===== src/rtl/instr_fetch_stage_pkg.sv =====
// instr_fetch_stage_pkg: shared FSM states, NOP word and default memory depth
package instr_fetch_stage_pkg;
  typedef enum logic [1:0] {IDLE, LOAD, RUN} state_t;
  localparam logic [31:0] NOP = 32'h0000_0000;
  localparam int MEM_DEPTH_DEFAULT = 64;
endpackage


===== src/rtl/instr_fetch_stage_if.sv =====
// instr_fetch_stage_if: load/control inputs and IF/ID outputs of the fetch stage
interface instr_fetch_stage_if import instr_fetch_stage_pkg::*; #(
  parameter int MEM_DEPTH = MEM_DEPTH_DEFAULT
);
  localparam int AW = $clog2(MEM_DEPTH);
  logic          LoadInstructions;
  logic [31:0]   Instruction;
  logic          Stall;
  logic          Branch;
  logic [31:0]   BranchTarget;
  logic [31:0]   IF_ID_Instr;
  logic [31:0]   IF_ID_PCPlus4;
  logic          IF_ID_Valid;
  logic [AW:0]   ProgLen;
  logic          LoadFull;
  modport master (
    output LoadInstructions, Instruction, Stall, Branch, BranchTarget,
    input  IF_ID_Instr, IF_ID_PCPlus4, IF_ID_Valid, ProgLen, LoadFull
  );
  modport slave (
    input  LoadInstructions, Instruction, Stall, Branch, BranchTarget,
    output IF_ID_Instr, IF_ID_PCPlus4, IF_ID_Valid, ProgLen, LoadFull
  );
endinterface


===== src/rtl/instr_fetch_stage_instr_mem.sv =====
// instr_mem: instruction store, synchronous write port and combinational read port
module instr_mem #(
  parameter int MEM_DEPTH = 64,
  localparam int AW = $clog2(MEM_DEPTH)
) (
  input  logic          clk,
  input  logic          we,
  input  logic [AW-1:0] waddr,
  input  logic [31:0]   wdata,
  input  logic [AW-1:0] raddr,
  output logic [31:0]   rdata
);
  logic [31:0] mem [MEM_DEPTH];
  always_ff @(posedge clk) begin
    if (we) mem[waddr] <= wdata;
  end
  assign rdata = mem[raddr];
endmodule


===== src/rtl/instr_fetch_stage.sv =====
// instr_fetch_stage: loads a program into instruction memory, then fetches it into the IF/ID register
module instr_fetch_stage import instr_fetch_stage_pkg::*; #(
  parameter int MEM_DEPTH = MEM_DEPTH_DEFAULT
) (
  input logic clk,
  input logic Reset,
  instr_fetch_stage_if.slave bus
);
  localparam int AW = $clog2(MEM_DEPTH);
  state_t      state, nxt;
  logic [31:0] pc, if_instr, if_pc4, rdata;
  logic        if_valid, full, we, hit;
  logic [AW:0] prog_len;
  logic [AW-1:0] idx, waddr;
  always_comb begin
    nxt = state == IDLE ? (bus.LoadInstructions ? LOAD : RUN) :
          state == LOAD ? (bus.LoadInstructions ? LOAD : IDLE) : RUN;
  end
  assign full  = prog_len == (AW+1)'(MEM_DEPTH);
  assign we    = !Reset && bus.LoadInstructions && (state == IDLE || (state == LOAD && !full));
  assign waddr = state == IDLE ? '0 : prog_len[AW-1:0];
  assign idx   = pc[AW+1:2];
  assign hit   = {1'b0, idx} < prog_len;
  instr_mem #(.MEM_DEPTH(MEM_DEPTH)) u_mem (
    .clk(clk), .we(we), .waddr(waddr), .wdata(bus.Instruction),
    .raddr(idx), .rdata(rdata)
  );
  // prog_len survives reset so a program can be rerun without reloading
  always_ff @(posedge clk) begin
    if (Reset) begin
      state    <= IDLE;
      pc       <= '0;
      if_instr <= NOP;
      if_pc4   <= '0;
      if_valid <= 1'b0;
    end else begin
      state <= nxt;
      if (state == IDLE && bus.LoadInstructions) prog_len <= (AW+1)'(1);
      else if (state == LOAD && bus.LoadInstructions && !full) prog_len <= prog_len + 1'b1;
      if (state != RUN) begin
        pc       <= '0;
        if_instr <= NOP;
        if_pc4   <= '0;
        if_valid <= 1'b0;
      end else if (bus.Branch) begin
        pc       <= bus.BranchTarget & ~32'h3;
        if_instr <= NOP;
        if_valid <= 1'b0;
      end else if (!bus.Stall) begin
        pc       <= pc + 32'd4;
        if_pc4   <= pc + 32'd4;
        if_instr <= hit ? rdata : NOP;
        if_valid <= hit;
      end
    end
  end
  assign bus.IF_ID_Instr   = if_instr;
  assign bus.IF_ID_PCPlus4 = if_pc4;
  assign bus.IF_ID_Valid   = if_valid;
  assign bus.ProgLen       = prog_len;
  assign bus.LoadFull      = full;
endmodule


===== src/flat_wrapper.sv =====
// flat-port wrapper written by rule: the top's interface ports become plain ports
module instr_fetch_stage_flat import instr_fetch_stage_pkg::*;
#(
  parameter int MEM_DEPTH = MEM_DEPTH_DEFAULT
)
  (clk, Reset, bus_LoadInstructions, bus_Instruction, bus_Stall, bus_Branch, bus_BranchTarget, bus_IF_ID_Instr, bus_IF_ID_PCPlus4, bus_IF_ID_Valid, bus_ProgLen, bus_LoadFull);
  instr_fetch_stage_if #(.MEM_DEPTH(MEM_DEPTH)) bus_i ();
  input logic clk;
  input logic Reset;
  input wire logic [$bits(bus_i.LoadInstructions)-1:0] bus_LoadInstructions;
  input wire logic [$bits(bus_i.Instruction)-1:0] bus_Instruction;
  input wire logic [$bits(bus_i.Stall)-1:0] bus_Stall;
  input wire logic [$bits(bus_i.Branch)-1:0] bus_Branch;
  input wire logic [$bits(bus_i.BranchTarget)-1:0] bus_BranchTarget;
  output wire logic [$bits(bus_i.IF_ID_Instr)-1:0] bus_IF_ID_Instr;
  output wire logic [$bits(bus_i.IF_ID_PCPlus4)-1:0] bus_IF_ID_PCPlus4;
  output wire logic [$bits(bus_i.IF_ID_Valid)-1:0] bus_IF_ID_Valid;
  output wire logic [$bits(bus_i.ProgLen)-1:0] bus_ProgLen;
  output wire logic [$bits(bus_i.LoadFull)-1:0] bus_LoadFull;
  assign bus_i.LoadInstructions = bus_LoadInstructions;
  assign bus_i.Instruction = bus_Instruction;
  assign bus_i.Stall = bus_Stall;
  assign bus_i.Branch = bus_Branch;
  assign bus_i.BranchTarget = bus_BranchTarget;
  assign bus_IF_ID_Instr = bus_i.IF_ID_Instr;
  assign bus_IF_ID_PCPlus4 = bus_i.IF_ID_PCPlus4;
  assign bus_IF_ID_Valid = bus_i.IF_ID_Valid;
  assign bus_ProgLen = bus_i.ProgLen;
  assign bus_LoadFull = bus_i.LoadFull;
  instr_fetch_stage #(.MEM_DEPTH(MEM_DEPTH)) u_core (.clk(clk), .Reset(Reset), .bus(bus_i));
endmodule

===== config.mk =====
export PLATFORM = ihp-sg13g2
export DESIGN_NAME = instr_fetch_stage_flat
export DESIGN_NICKNAME = d
export VERILOG_FILES = /design/src/rtl/instr_fetch_stage_pkg.sv /design/src/rtl/instr_fetch_stage_if.sv /design/src/rtl/instr_fetch_stage_instr_mem.sv /design/src/rtl/instr_fetch_stage.sv /design/src/flat_wrapper.sv
export SDC_FILE = /design/constraint.sdc
export NUM_CORES = 2
export LEC_CHECK = 0
export BUFFER_PORTS_ARGS = -buffer_cell sg13g2_buf_2
export CAP_MARGIN = 25
export CORE_MARGIN = 20
export CORE_UTILIZATION = 40
export CTS_CLUSTER_SIZE = 6
export DETAILED_ROUTE_END_ITERATION = 16
export PLACE_DENSITY = 0.65
export SLEW_MARGIN = 20
export SYNTH_ARGS = -nofsm -noshare
export SYNTH_HDL_FRONTEND = slang
export SYNTH_HIERARCHICAL = 1
export SYNTH_SLANG_ARGS = --single-unit

===== constraint.sdc =====
create_clock -name clk -period 2.1 [get_ports clk]
set_clock_uncertainty 0.15 [all_clocks]
set_input_delay 0 -clock clk [delete_from_list [all_inputs] [get_ports clk]]
set_output_delay 0 -clock clk [all_outputs]
set_load 0.01 [all_outputs]

==> out/qor.txt <==
routed wl Metal3 = 172,000 µm
Final Non-Filler Cells = 9,898
# IOs = 142
GRT overflow = 0
Final nets = 9,942
CP max stage delay = 0.27 ns
worst hold path class = primary input to flop
pin count of the biggest net entering global routing = 17
CP Cell Sequence = buf_8 > buf_8 > buf_8 > buf_8 > buf_1 > mux4_1 > mux4_1 > nand2_1 > a21oi_1 > inv_1 > o21ai_1
height of the die = 719 µm
1st-pass router iterations = 5
crit end category = flop
synthesis-to-layout area growth = 25.3%
CTS Sinks = 2,150
Synth area leaders = dfrbpq_1, mux2_1, mux4_1
Hold Startpoint = bus_Instruction[18]
root buf cell = buf_16
Final Wtd Congestion = 0.455
Synth top cells by count = dfrbpq_1, mux2_1, mux4_1
Yosys top cell area share = 57.2%
Netlist Area Pre-Place = 184,000 µm²
Hold Violations, Final = 0
first-pass GRT wire length = 553,000 µm
CP bufs+invs = 6
routed wl Metal4 = 5100 µm
Relative slew margins = 81.8%
Hold Slack = 0.116 ns
Synth Flop Type = dfrbpq_1
DRT Wirelength = 382,000 µm
Critical Path Fanout Max = 8
failing checks = fanout limit
starting density of the core = 40.4%
fmax = 490 MHz
DRC Markers = 0
port buffer count = 137
DR iter-0 viols = 2,541
class of the most critical setup path = flop to flop
maximum vdd drop = 19,900 µV
Ys Warns = 5
pins over their fanout limit = 1
final worst-path setup slack = 0.0596 ns
Max Cap Viol = 0
Via density = 6.05
clock buffer depth = 4
minimum clock period = 2.04 ns
fill cell count = 23,150
Placed Cells = 9,274
most used cell along the critical path = buf_8
post-layout util = 50.6%
top layer in use = Metal5
Top delay family on crit path = buffers and inverters
most frequent cell after synthesis = dfrbpq_1
row count = 178
TritonCTS buffer count = 440
die footprint = 516,000 µm²
Syn Inst Count = 6,517
core area = 456,000 µm²
Worst-Margin Slew = 0.456 ns
CTS tree = built
largest area contributor in the netlist = dfrbpq_1
FF+latch count, synth = 2,150
Via Count = 59,878
die width = 719 µm
hpwl dp = 286,000 µm
WL Metal2 = 205,000 µm
WL per Instance = 38.6 µm
layout cell share with drive strength beyond 1 = 13.3%
worst path arrival time = 2.23 ns
status = finished with violations
Crit-path slowest cell = mux4_1
htree depth = 6
Tapcells = 0
CP required = 2.29 ns
number of global-route vias before repair = 66,379
syn_area_per_cell = 28.3 µm²
Clock Latency Late Sink = 0.46 ns
sequential-to-total area share from yosys stat = 57.2%
clk slew on worst S/H paths = 0.02 ns
R2R Path Start = u_core/pc[4]
initial antenna violation count = 5
worst setup path startpoint = u_core/pc[4]
period utilization = 97.2%
Worst setup SP type = flop
leakage = 16,100 nW
Distinct cells, synth = 39
max-slew violation count = 0
Total GRT Usage = 9.28%
P per Cell Area = 500 nW/µm²
final setup violation count = 0
pre-CTS WS = -0.143 ns
Post-DRT Antenna Nets = 0
==> metrics by stage <==
step | setup TNS [ns] | cell area (µm²) | total power, mW
after floorplan | 0 | 200000 | 67.0
after global placement | -8.08 | 207000 | 69.1
after detailed placement | -7.90 | 207000 | 69.4
after CTS | 0 | 231000 | 116
after global routing | -0.000615 | 231000 | 118
final | 0 | 231000 | 116
==> layout by cell type (no fill, tap or decap), types with 18 or more instances in the layout <==
master / instances
buf_16: 512
a21oi_1: 103
nor2_1: 99
nor2b_1: 38
dlygate4sd3_1: 148
mux2_1: 2093
xnor2_1: 44
a22oi_1: 67
nand2_1: 94
buf_4: 138
nand4_1: 18
dfrbpq_1: 2148
nand3_1: 39
buf_8: 280
buf_2: 351
tiehi: 2150
a221oi_1: 27
nand2b_1: 54
o21ai_1: 149
buf_1: 587
inv_1: 56
mux4_1: 572
nor3_1: 34
==> registers in the layout, summed over array words and instances, names as in the netlist <==
register                  count
u_core/bus.IF_ID_PCPlus4     30
u_core/bus.IF_ID_Instr       32
u_core/bus.IF_ID_Valid        1
u_core/u_mem/mem           2048
u_core/state                  2
u_core/bus.ProgLen            7
u_core/pc                    30
==> kinds of logic after synthesis <==
logic type,synth area share (%)
muxes,32.4
other,0.0118
AOI/OAI and AO/OA,1.89
buffers and inverters,5.97
DFF,57.2
xor gates and xnor gates,0.394
and+or+nand+nor,2.12
==> final timing paths <==
path / endpoint / slack, ns / cells past startpoint
hold reg to reg: u_core/bus.IF_ID_Instr[10] / 0.14 / 2
setup / recovery: u_core/bus.IF_ID_Instr[4] / 0.06 / 11
setup reg to reg: u_core/bus.IF_ID_Instr[4] / 0.06 / 11
hold / removal: u_core/u_mem/mem[35][18] / 0.12 / 3
==> what timing repair did <==
item                        CTS  global route
setup endpoints to repair   104           425
setup buffers                 4             5
hold buffers                148             0
hold endpoints to repair   1791             0
cloned                        0             0
gates resized for setup       7            37
pin swaps                     4             4
==> metal layers <==
| layer | vias up | GRT usage (%) |
|---|---|---|
| Metal1 | 30932 | - |
| Metal2 | 28316 | 22.3 |
| Metal3 | 618 | 15.3 |
| Metal4 | 12 | 0.105 |
| Metal5 | - | 0 |
==> area by class of cell <==
| cell class | instances | area (µm²) | area share (%) |
|---|---|---|---|
| Antenna cell | 1 | 5.44 | 0.00236 |
| Multi-Input combinational cell | 3520 | 67900 | 29.4 |
| Inverter | 58 | 319 | 0.138 |
| Tie cell | 2152 | 15600 | 6.76 |
| Clock inverter | 1 | 10.9 | 0.00471 |
| Timing Repair Buffer | 1551 | 20600 | 8.92 |
| Clock buffer | 465 | 21100 | 9.13 |
| Sequential cell | 2150 | 105000 | 45.6 |
==> report_power, final <==
group	switching [mW]	total [mW]	internal [mW]
clock network	14.2	46.3	32.1
logic	3.19	7.51	4.32
registers	1.26	61.7	60.5
==> worst register-to-register path, stage by stage, from the launching register on <==
cell      delay (ns)
dfrbpq_2        0.20
buf_8           0.11
buf_8           0.12
buf_8           0.11
buf_8           0.11
buf_1           0.26
mux4_1          0.27
mux4_1          0.17
nand2_1         0.06
a21oi_1         0.18
inv_1           0.07
o21ai_1         0.10
No activity file was read; power rests on OpenSTA's default activity.
